**src/rtl/psum_drain.sv**
```systemverilog
// psum_drain: reader side of the partial-sum accumulator. Counts terms per
// group, captures and requantises the finished sum, clears the accumulator
// and streams results through a small show-ahead FIFO.
module psum_drain #(
    parameter int ACC_W      = 40,
    parameter int OUT_W      = 16,
    parameter int LEN_W      = 16,
    parameter int FIFO_DEPTH = 4
) (
    input  logic                    clk,
    input  logic                    reset,
    input  logic                    enable,
    input  logic [LEN_W-1:0]        cfg_len,
    input  logic [5:0]              cfg_shift,
    input  logic                    in_valid,
    input  logic signed [ACC_W-1:0] acc_in,
    output logic                    acc_rst_n,
    output logic                    stall,
    output logic                    busy,
    output logic                    out_valid,
    input  logic                    out_ready,
    output logic signed [OUT_W-1:0] out_data,
    output logic                    out_sat
);

    localparam int PW = $clog2(FIFO_DEPTH);
    localparam int CW = PW + 1;
    localparam logic signed [ACC_W:0] MAXV = {{(ACC_W-OUT_W+2){1'b0}}, {(OUT_W-1){1'b1}}};
    localparam logic signed [ACC_W:0] MINV = {{(ACC_W-OUT_W+2){1'b1}}, {(OUT_W-1){1'b0}}};

    typedef enum logic [1:0] {IDLE, COUNT, CAPTURE} state_t;

    state_t             state, nxt;
    logic [LEN_W-1:0]   len_q, cnt;
    logic [5:0]         shift_q;
    logic               latch, push, pop, space;

    logic signed [ACC_W:0] ext, rnd, rq;
    logic [OUT_W-1:0]      q_data;
    logic                  q_sat;

    logic [OUT_W:0]  mem [FIFO_DEPTH];
    logic [OUT_W:0]  head, push_word;
    logic [PW-1:0]   wr_ptr, rd_ptr, rd_n;
    logic [CW-1:0]   fcnt, fcnt_n, remain;

    // Requantise: round half up in ACC_W+1 bits, then clamp to OUT_W signed.
    always_comb begin
        ext = {acc_in[ACC_W-1], acc_in};
        rnd = '0;
        if (shift_q != 6'd0)
            rnd = {{ACC_W{1'b0}}, 1'b1} << (shift_q - 6'd1);
        rq = (ext + rnd) >>> shift_q;
        q_sat  = 1'b0;
        q_data = rq[OUT_W-1:0];
        if (rq > MAXV) begin
            q_sat  = 1'b1;
            q_data = MAXV[OUT_W-1:0];
        end else if (rq < MINV) begin
            q_sat  = 1'b1;
            q_data = MINV[OUT_W-1:0];
        end
    end

    assign push_word = {q_sat, q_data};
    assign out_valid = (fcnt != '0);
    assign pop       = out_valid & out_ready;
    assign space     = (fcnt < CW'(FIFO_DEPTH)) | pop;
    assign busy      = (state != IDLE) | out_valid;
    assign out_data  = head[OUT_W-1:0];
    assign out_sat   = head[OUT_W];

    // Next-state and handshake outputs; a capture only completes when the FIFO can take it.
    always_comb begin
        nxt       = state;
        acc_rst_n = 1'b1;
        stall     = 1'b1;
        push      = 1'b0;
        latch     = 1'b0;
        case (state)
            IDLE: begin
                acc_rst_n = 1'b0;
                if (enable) begin
                    latch = 1'b1;
                    nxt   = COUNT;
                end
            end
            COUNT: begin
                stall = 1'b0;
                if (in_valid && cnt == len_q - LEN_W'(1))
                    nxt = CAPTURE;
            end
            CAPTURE: begin
                if (space) begin
                    push      = 1'b1;
                    acc_rst_n = 1'b0;
                    if (enable) begin
                        latch = 1'b1;
                        nxt   = COUNT;
                    end else begin
                        nxt = IDLE;
                    end
                end
            end
            default: nxt = IDLE;
        endcase
    end

    // FSM state, latched config and term counter.
    always_ff @(posedge clk or negedge reset) begin
        if (!reset) begin
            state   <= IDLE;
            len_q   <= LEN_W'(1);
            shift_q <= '0;
            cnt     <= '0;
        end else begin
            state <= nxt;
            if (latch) begin
                len_q   <= (cfg_len == '0) ? LEN_W'(1) : cfg_len;
                shift_q <= cfg_shift;
                cnt     <= '0;
            end else if (state == COUNT && in_valid) begin
                cnt <= cnt + LEN_W'(1);
            end
        end
    end

    // FIFO bookkeeping; remain is what is left of the old contents after a pop.
    always_comb begin
        rd_n   = rd_ptr + PW'(pop);
        fcnt_n = fcnt + CW'(push) - CW'(pop);
        remain = fcnt - CW'(pop);
    end

    // FIFO storage has no reset; only the head register is visible outside.
    always_ff @(posedge clk) begin
        if (push)
            mem[wr_ptr] <= push_word;
    end

    // Pointers, occupancy and registered head; head holds while the FIFO is empty.
    always_ff @(posedge clk or negedge reset) begin
        if (!reset) begin
            wr_ptr <= '0;
            rd_ptr <= '0;
            fcnt   <= '0;
            head   <= '0;
        end else begin
            if (push) wr_ptr <= wr_ptr + PW'(1);
            rd_ptr <= rd_n;
            fcnt   <= fcnt_n;
            if (fcnt_n != '0)
                head <= (remain == '0) ? push_word : mem[rd_n];
        end
    end

endmodule

```
**config.mk**
```make
export PLATFORM = ihp-sg13g2
export DESIGN_NAME = psum_drain
export DESIGN_NICKNAME = d
export VERILOG_FILES = /design/src/rtl/psum_drain.sv
export SDC_FILE = /design/constraint.sdc
export NUM_CORES = 1
export LEC_CHECK = 0
export BUFFER_PORTS_ARGS = -buffer_cell sg13g2_buf_4
export CORE_ASPECT_RATIO = 1.4
export CORE_UTILIZATION = 35
export DETAILED_ROUTE_END_ITERATION = 7
export PLACE_DENSITY = 0.6
export SLEW_MARGIN = 20
export SYNTH_ARGS = -nofsm -noshare
export SYNTH_HDL_FRONTEND = slang
export SYNTH_SLANG_ARGS = --single-unit
```
**constraint.sdc**
```tcl
create_clock -name clk -period 3.4 [get_ports clk]
set_clock_uncertainty 0.1 [all_clocks]
set_input_delay 0.17 -clock clk [delete_from_list [all_inputs] [get_ports clk]]
set_output_delay 0.17 -clock clk [all_outputs]
set_load 0.03 [all_outputs]
```
==> results of run 1 <==
==> worst max-delay path, delay by kind of cell (launching register included) <==
| kind | cells | cell delay, ps |
|---|---|---|
| compound gates | 7 | 830 |
| buf+inv | 14 | 1440 |
| simple gates | 9 | 1270 |
| flops | 1 | 180 |
==> cells by family (layout without fill, tap and decap cells) <==
group | Yosys count | count (layout) | share of synthesized area [%]
buffers and inverters | 427 | 1306 | 13.00
XOR/XNOR | 93 | 93 | 4.380
AO/OA/AOI/OAI | 574 | 574 | 19.59
AND/OR/NAND/NOR | 1081 | 1081 | 32.57
multiplexers | 120 | 120 | 9.466
flip-flops | 132 | 132 | 20.98
other | 1 | 68 | 0.02355
==> power breakdown <==
part / total (mW) / internal, mW / switching (mW)
clock: 2.80 / 2.09 / 0.708
combinational: 6.73 / 3.00 / 3.73
sequential: 2.39 / 2.28 / 0.104
total: 11.9 / 7.37 / 4.54
==> worst min path at each step <==
stage / cells after the start / slack [ps] / end / start
CTS: 4 / 30 / cnt[0] / in_valid
floorplan: 2 / 160 / mem[2][15] / mem[2][15]
global placement: 2 / 170 / mem[1][15] / mem[1][15]
finish: 4 / 50 / cnt[0] / in_valid
global route: 4 / 50 / cnt[0] / in_valid
detailed placement: 2 / 180 / mem[1][2] / mem[1][2]
==> repair_timing <==
action / 4_1_cts / 5_1_grt
hold buffers: 23 / 0
pin swaps: 92 / 108
endpoints found under the hold margin: 24 / 0
setup buffers: 92 / 45
gates resized for setup: 78 / 41
endpoints found under the setup margin: 80 / 80
==> sequential cells by signal (all words and copies together) (netlist names), 3 cells and up <==
register	cells
shift_q	6
head	17
cnt	16
len_q	16
fcnt	3
mem	68
==> cells in the final DEF (no fill, tap or decap), types with 43 or more instances in the layout <==
master / n
nor2_1: 201
and2_1: 89
nor2b_1: 43
nand3_1: 105
a22oi_1: 83
nand4_1: 77
mux2_1: 80
buf_1: 810
buf_2: 131
nor3_1: 61
xnor2_1: 68
inv_1: 90
a21o_1: 44
o21ai_1: 204
buf_16: 52
nand2_1: 206
tiehi: 68
buf_4: 132
nand2b_1: 51
buf_8: 68
a21oi_1: 137
a221oi_1: 90
dfrbpq_1: 127
==> per-layer routing <==
layer / track usage (%) / vias up / routed length (um)
Metal1: - / 10590 / -
Metal2: 31.03 / 10530 / 49280
Metal3: 15.74 / 1636 / 38390
Metal4: 2.953 / 43 / 15210
Metal5: 0 / - / 230
==> layout make-up <==
class                      count  area (um^2)
clock inverter                 4        21.77
tie                           68        493.5
clock buffer                  49         2223
timing repair buffer        1167        11100
inverter                      86        468.1
fill                        5358        45540
sequential                   132         6476
multi-input combinational   1868        20650
==> reports/qor.yml, run 1 <==
synth:
  yosys-top-cells-count: "210 x nand2_1, 204 x o21ai_1, 203 x nor2_1, 191 x buf_1, 146 x a21oi_1"
  syn-cell-area_mm2: 0.03082
  ys.flop_type: "dfrbpq_1"
  syn_area_per_cell_um2: 12.70
  yosys_warnings: 1
  synth_area_leaders: "dfrbpq_1 21%, o21ai_1 6.0%, nand2_1 4.9%"
  synth_top_area_share_pct: 20.98
  ys_types: 40
  ys_ff_latch: 132
  synth_seq_area_share_pct: 20.98
  synth.most_common_cell: "nand2_1"
  netlist_instances: 2428
  yosys.area.top_type: "dfrbpq_1"
timing:
  slew_violations: 0
  timing.hold.ws_ps: 48.89
  max_slew_margin_pct: 72.67
  setup_viol: 80
  max_freq_mhz: 252.2
  layout_setup_ws_ps: -565.2
  worst_pin_slew_ps: 685.3
  rsz0062_at_grt: "yes"
  post-route-period-util_pct: 116.6
  drv_fanout: 1
  setup-tns-final_ps: -38960
  fin_crit_ps: 3965
  hold_viol_final: 0
final_layout:
  antennaDiodeCount: 0
  drive_above_1_share_pct: 14.61
  instances_no_fill: 3374
  nets: 3439
  postLayoutCoreUtil_pct: 47.64
  fin_area_mm2: 0.04143
  syn2layout_area_growth_pct: 34.40
setup_path:
  cp.arrival_ps: 4030
  crit_path_start_kind: "register"
  crit_path_end: "mem[0][10]"
  crit_path_start: "shift_q[5]"
  reg2reg_depth: 30
  crit_top_cell: "buf_2"
  r2r_slack_ps: -570
  crit_required_ps: 3460
  critical_path_class: "reg -> reg"
  critPathMaxStageDelay_ps: 230
  r2r_end: "mem[0][10]"
  crit_path_max_fanout: 7
  end_kind: "register"
  timing.rr.start: "shift_q[5]"
  slowest_stage: "or3_2"
drt:
  vias_per_cell: 6.759
  routed_wl_um: 103100
  drc: 0
  num_vias: 22810
  postRouteAntennaNets: 0
  post_drt_wl_per_cell_um: 30.56
  dr.pass1.iters: 5
  drtIter0Drc: 2086
cts:
  path_clk_slew_ps: 20
  htree_levels: 5
  tritoncts: "built"
  root_buffer: "buf_16"
  clkLatencyLatePin_ps: 290
  clockBufferDepth: 3
  cts_buffers: 49
  clock-sinks: 132
power_and_ir_drop:
  leakage_nw: 3098
  power_density_mw_per_mm2: 287.5
  power_mw: 11.91
  ir_worst_vdd_mv: 4.920
grt:
  grt_pass1_vias: 21170
  grt_pass1_wl_um: 153300
  grt.overflow.total: 0
  grt_use_total_pct: 11.99
  antenna_found_initial: 0
  grt_max_degree: 17
die:
  ios: 88
  coreArea_mm2: 0.08697
  rows: 92
  start_util_pct: 35.44
  num_tap_cells: 0
  die_area_mm2: 0.1104
  die_w_um: 285.8
  die_height_um: 386.1
place:
  dp_slack_ps: -814.8
  placed_cell_area_mm2: 0.03702
  placed_cells: 3169
  hpwl_um: 84180
  io_buffers: 87
  place.gp.congestion: 0.5597
run:
  cap_violations: 0
status:
  violations: "max-fanout violations, negative setup slack"
  status: "finished, violations left"
hold_path:
  holdCritPathClass: "in -> reg"
Note: power is estimated with default switching activity, not from simulation.
==> run 2, diff against run 1 <==
--- a/config.mk
+++ b/config.mk
@@ -9,7 +9,7 @@
 export CORE_ASPECT_RATIO = 1.4
 export CORE_UTILIZATION = 35
 export DETAILED_ROUTE_END_ITERATION = 7
-export PLACE_DENSITY = 0.6
+export PLACE_DENSITY = 0.58
 export SLEW_MARGIN = 20
 export SYNTH_ARGS = -nofsm -noshare
 export SYNTH_HDL_FRONTEND = slang
==> constraint.sdc (replaced) <==
create_clock -name clk -period 4.3 [get_ports clk]
set_clock_uncertainty 0.1 [all_clocks]
set_input_delay 0.215 -clock clk [delete_from_list [all_inputs] [get_ports clk]]
set_output_delay 0.215 -clock clk [all_outputs]
set_load 0.03 [all_outputs]
==> reports/qor.yml, run 2 (synthesis gave the netlist of run 1 again) <==
final_layout:
  antennaDiodeCount: 0
  final_common_cell: "buf_1"
  syn2layout_area_growth_pct: 15.31
  drive_above_1_share_pct: 12.06
  instances_no_fill: 2762
  largest_reg_flops: 68
  reg_top3: "mem x68, head x17"
  final_cell_mix: "331 x buf_1, 209 x nand2_1, 204 x o21ai_1, 200 x nor2_1, 144 x a21oi_1"
  fillerInstances: 5586
  largest-register: "mem"
  nets: 2827
  seqCellArea_mm2: 0.006468
  multi_input_area_mm2: 0.02048
drt:
  post_drt_wl_per_cell_um: 34.86
  num_vias: 20240
  vias_per_cell: 7.328
  postRouteAntennaNets: 0
  dr.pass1.iters: 5
  routed_wl_um: 96270
  drt-metal2-wl_um: 47440
  drtIter0Drc: 2210
  drc: 0
  wl_metal3_um: 36320
  wl_metal4_um: 12260
die:
  start_util_pct: 35.44
  die_height_um: 386.1
  die_w_um: 285.8
  ios: 88
  rows: 92
  die_area_mm2: 0.1104
  num_tap_cells: 0
  coreArea_mm2: 0.08697
run:
  cap_violations: 0
place:
  hpwl_um: 78960
  placed_cells: 2644
  dp_slack_ps: -207.9
  place.gp.congestion: 0.5896
  io_buffers: 87
grt:
  grt.overflow.total: 0
  grt_max_degree: 17
  grt_use_total_pct: 11.20
  antenna_found_initial: 0
  grt_pass1_vias: 18870
  grt_pass1_wl_um: 142000
cts:
  root_buffer: "buf_16"
  htree_levels: 5
  tritoncts: "built"
  clockBufferDepth: 3
  cts_buffers: 49
  clkLatencyLatePin_ps: 300
  path_clk_slew_ps: 20
  clock-sinks: 132
setup_path:
  crit_chain: "or2_2 -> buf_2 -> o21ai_1 -> nand4_1 -> and2_1 -> nor4_2 -> nor4_1 -> buf_2 -> o21ai_1 -> nand4_1 -> nor4_1 -> buf_1 -> a221oi_1 -> a221oi_1 -> nand3_1 -> nor3_2 -> a21oi_2 -> buf_4 -> buf_1 -> nor3_2 -> buf_8 -> a22oi_1"
  crit_path_max_fanout: 8
  critPathMaxStageDelay_ps: 290
  slowest_stage: "nor4_2"
  cp.arrival_ps: 4210
  critical_path_class: "reg -> reg"
  crit_required_ps: 4360
  crit_path_start_kind: "register"
  end_kind: "register"
power_and_ir_drop:
  ir_worst_vdd_mv: 4.040
  leakage_nw: 3392
  power_density_mw_per_mm2: 238.4
timing:
  max_freq_mhz: 240.7
  hold_viol_final: 0
  slew_violations: 0
  worst_pin_slew_ps: 502.0
  max_slew_margin_pct: 79.98
  setup_viol: 0
  timing.hold.ws_ps: 22.66
  fin_crit_ps: 4155
  post-route-period-util_pct: 96.64
  drv_fanout: 1
  layout_setup_ws_ps: 144.6
status:
  status: "finished, violations left"
  violations: "max-fanout violations"
hold_path:
  holdCritPathClass: "in -> reg"
run 2: cell count changes in the layout (fill, tap and decap cells not counted), sizes merged:
cell	delta
buf	-605
dlygate4sd3	-7
run 2: area by class of cell:
| cell class | count | area share (%) |
|---|---|---|
| multi-input cells | 1868 | 57.63 |
| flip-flops and latches | 132 | 18.20 |
| repair buffers | 555 | 15.15 |
| clock buffers | 49 | 6.253 |
| tie cells | 68 | 1.388 |
| inverters | 86 | 1.317 |
| clock inverters | 4 | 0.06126 |
run 2: final timing paths:
| check | start | endpoint | slack (ps) | cells after the start |
|---|---|---|---|---|
| min in group asynchronous | reset | len_q[12] | 50 | 1 |
| worst min register to register | mem[2][2] | mem[2][2] | 180 | 2 |
| worst min-delay path | cfg_shift[4] | shift_q[4] | 20 | 3 |
| worst max register to register | shift_q[4] | mem[0][4] | 140 | 22 |
| max in group asynchronous | reset | cnt[1] | 3220 | 4 |
| worst max-delay path | shift_q[4] | mem[0][4] | 140 | 22 |
run 2: power by group:
group	internal [mW]	switching, mW
Combinational	1.68	2.70
Clock	1.65	0.561
Sequential	1.80	0.0867
run 2: repair_timing:
item | in CTS | in global routing
setup buffers | 10 | 39
cloned | 0 | 0
setup endpoints to repair | 80 | 80
hold endpoints to repair | 15 | 1
resized for setup | 5 | 50
hold buffers | 15 | 1
pin swaps | 4 | 28
run 2: stage by stage:
stage / TNS, ps / total power [mW] / cell area (um^2) / util [%]
finish: 0 / 8.475 / 35540 / 40.87
global route: -176.4 / 8.890 / 35540 / 40.87
CTS: 0 / 8.308 / 35010 / 40.25
detailed placement: -10610 / 6.047 / 32370 / 37.22
global placement: -9276 / 6.013 / 32370 / 37.22
floorplan: 0 / 4.856 / 31310 / -
run 2: layer usage:
layer   global-route usage [%]  up-vias  share of wire, %
Metal1                       -     9337                 -
Metal2                   29.43     9505                49
Metal3                   14.91     1362                38
Metal4                   2.075       37                13
Metal5                       0        -              0.27
run 2: worst max-delay path, delay by kind of cell, from the launching register on:
kind	cells	cell delay, ps
compound gates	6	880
buf+inv	6	720
flops	1	230
simple gates	10	2100
==> run 3, diff against run 2 <==
--- a/config.mk
+++ b/config.mk
@@ -7,9 +7,9 @@
 export LEC_CHECK = 0
 export BUFFER_PORTS_ARGS = -buffer_cell sg13g2_buf_4
 export CORE_ASPECT_RATIO = 1.4
-export CORE_UTILIZATION = 35
+export CORE_UTILIZATION = 62
 export DETAILED_ROUTE_END_ITERATION = 7
-export PLACE_DENSITY = 0.58
+export PLACE_DENSITY = 0.88
 export SLEW_MARGIN = 20
 export SYNTH_ARGS = -nofsm -noshare
 export SYNTH_HDL_FRONTEND = slang
==> constraint.sdc (replaced) <==
create_clock -name clk -period 5.1 [get_ports clk]
set_clock_uncertainty 0.1 [all_clocks]
set_input_delay 0.255 -clock clk [delete_from_list [all_inputs] [get_ports clk]]
set_output_delay 0.255 -clock clk [all_outputs]
set_load 0.03 [all_outputs]
==> reports/qor.yml, run 3 (synthesis gave the netlist of run 1 again) <==
status:
  status: "finished, violations left"
  violations: "max-fanout violations"
timing:
  worst_pin_slew_ps: 531.6
  timing.hold.ws_ps: 36.62
  layout_setup_ws_ps: 302.7
  max_freq_mhz: 208.4
  post-route-period-util_pct: 94.07
  setup_viol: 0
  slew_violations: 0
  max_slew_margin_pct: 78.80
  setup-tns-final_ps: 0
  hold_viol_final: 0
  fin_crit_ps: 4797
  rsz0062_at_grt: "no"
  drv_fanout: 1
drt:
  drc: 0
  dr.pass1.iters: 5
  routed_wl_um: 89220
  vias_per_cell: 8.039
  drtIter0Drc: 2945
  post_drt_wl_per_cell_um: 34.55
  num_vias: 20760
  postRouteAntennaNets: 0
final_layout:
  reg_top3: "mem x68, head x17"
  final_cell_mix: "258 x buf_1, 210 x nand2_1, 204 x o21ai_1, 203 x nor2_1, 146 x a21oi_1"
  largest_reg_flops: 68
  fin_area_mm2: 0.03289
  largest-register: "mem"
  antennaDiodeCount: 0
  final_common_cell: "buf_1"
  syn2layout_area_growth_pct: 6.710
  nets: 2647
  drive_above_1_share_pct: 7.552
place:
  dp_slack_ps: 223.9
  hpwl_um: 68920
  io_buffers: 87
  placed_cell_area_mm2: 0.03088
  place.gp.congestion: 0.6983
setup_path:
  crit_required_ps: 5240
  critical_path_class: "reg -> reg"
  cp.arrival_ps: 4930
  crit_path_max_fanout: 8
  crit_path_start_kind: "register"
  reg2reg_depth: 23
  end_kind: "register"
cts:
  path_clk_slew_ps: 30
  clockBufferDepth: 3
  cts_buffers: 49
  htree_levels: 5
  root_buffer: "buf_8"
  clock-sinks: 132
  clkLatencyLatePin_ps: 370
  tritoncts: "built"
grt:
  grt_use_total_pct: 17.09
  grt_max_degree: 17
  grt_busiest_layer: "Metal2"
  grtUsagemetal4_pct: 5.675
  use_metal3_pct: 21.36
  grt_pass1_vias: 18580
  antenna_found_initial: 0
  grt_use_metal2_pct: 44.67
  grt.overflow.total: 0
  grt_pass1_wl_um: 134000
power_and_ir_drop:
  ir_worst_vdd_mv: 5.071
  power.share.switching_pct: 42.13
  seqPwrFrac_pct: 25.5
  power_mw: 6.278
  internal_power_mw: 3.632
  p_clk_share_pct: 21.2
  power_switching_mw: 2.645
  power_density_mw_per_mm2: 190.9
  leakage_nw: 1219
  combPwrFrac_pct: 53.3
die:
  die_height_um: 298.8
  ios: 88
  start_util_pct: 62.81
  coreArea_mm2: 0.04908
  die_area_mm2: 0.06677
  rows: 69
  num_tap_cells: 0
  die_w_um: 223.4
hold_path:
  holdCritPathClass: "in -> reg"
  hold_path_depth: 3
run:
  cap_violations: 0
-- run 3: cell types whose count changed in the layout (fill, tap and decap cells not counted), sizes merged --
cell         delta
buf           -185
dlygate4sd3     +5
-- run 3: path summary, 6_finish.rpt --
path | startpoint | to | slack (ps)
setup / recovery | shift_q[0] | mem[1][7] | 300
hold / removal | cfg_shift[3] | shift_q[3] | 40
setup reg to reg | shift_q[0] | mem[1][7] | 300
hold reg to reg | mem[0][1] | mem[0][1] | 190
max in group asynchronous | reset | head[6] | 3440
min in group asynchronous | reset | len_q[0] | 380
-- run 3: metrics by stage --
step                      cells  util [%]
final                      2582     67.03
after global routing       2582     67.03
after global placement     2494     62.92
after CTS                  2566     66.66
after floorplan            2495         -
after detailed placement   2494     62.92
-- run 3: area by class of cell --
cell class                      count  area [um^2]
Timing Repair Buffer              375         3594
Tie cell                           68        493.5
Sequential cell                   132         6467
Inverter                           86        468.1
Clock inverter                      4        21.77
Fill cell                        2420        16180
Clock buffer                       49         1504
Multi-Input combinational cell   1868        20340
-- run 3: critical path, stage by stage (launching register included) --
cell	delay [ps]
dfrbpq_1	230
buf_1	220
buf_1	230
nand2b_1	220
buf_1	200
or4_1	150
nand4_1	300
a221oi_1	510
or4_1	270
buf_1	180
a22oi_1	140
buf_8	120
nand2b_1	170
a221oi_1	190
nor3_1	80
or3_1	150
nor4_1	240
a21oi_1	120
o21ai_1	150
buf_8	120
buf_1	150
buf_1	170
nand4_1	140
nand3_1	80
-- run 3: repair_timing --
item                                    in CTS  in global routing
resized for setup                            0                  0
hold endpoints to repair                    23                  2
hold buffers                                19                  2
endpoints found under the setup margin       0                 80
setup buffers                                0                 14
-- run 3: per-layer routing --
layer / vias to the layer above / wire [um]
Metal5: - / 953
Metal4: 129 / 18020
Metal3: 2230 / 32170
Metal2: 9404 / 38070
Metal1: 8994 / -
-- run 3: power groups by stage --
stage,sequential [mW],combinational (mW),clock (mW)
2_1_floorplan,1.60,2.50,0
4_1_cts,1.60,3.18,1.33
5_1_grt,1.61,3.54,1.39
6_report,1.60,3.35,1.33
3_5_place_dp,1.60,3.14,0
3_3_place_gp,1.59,3.07,0
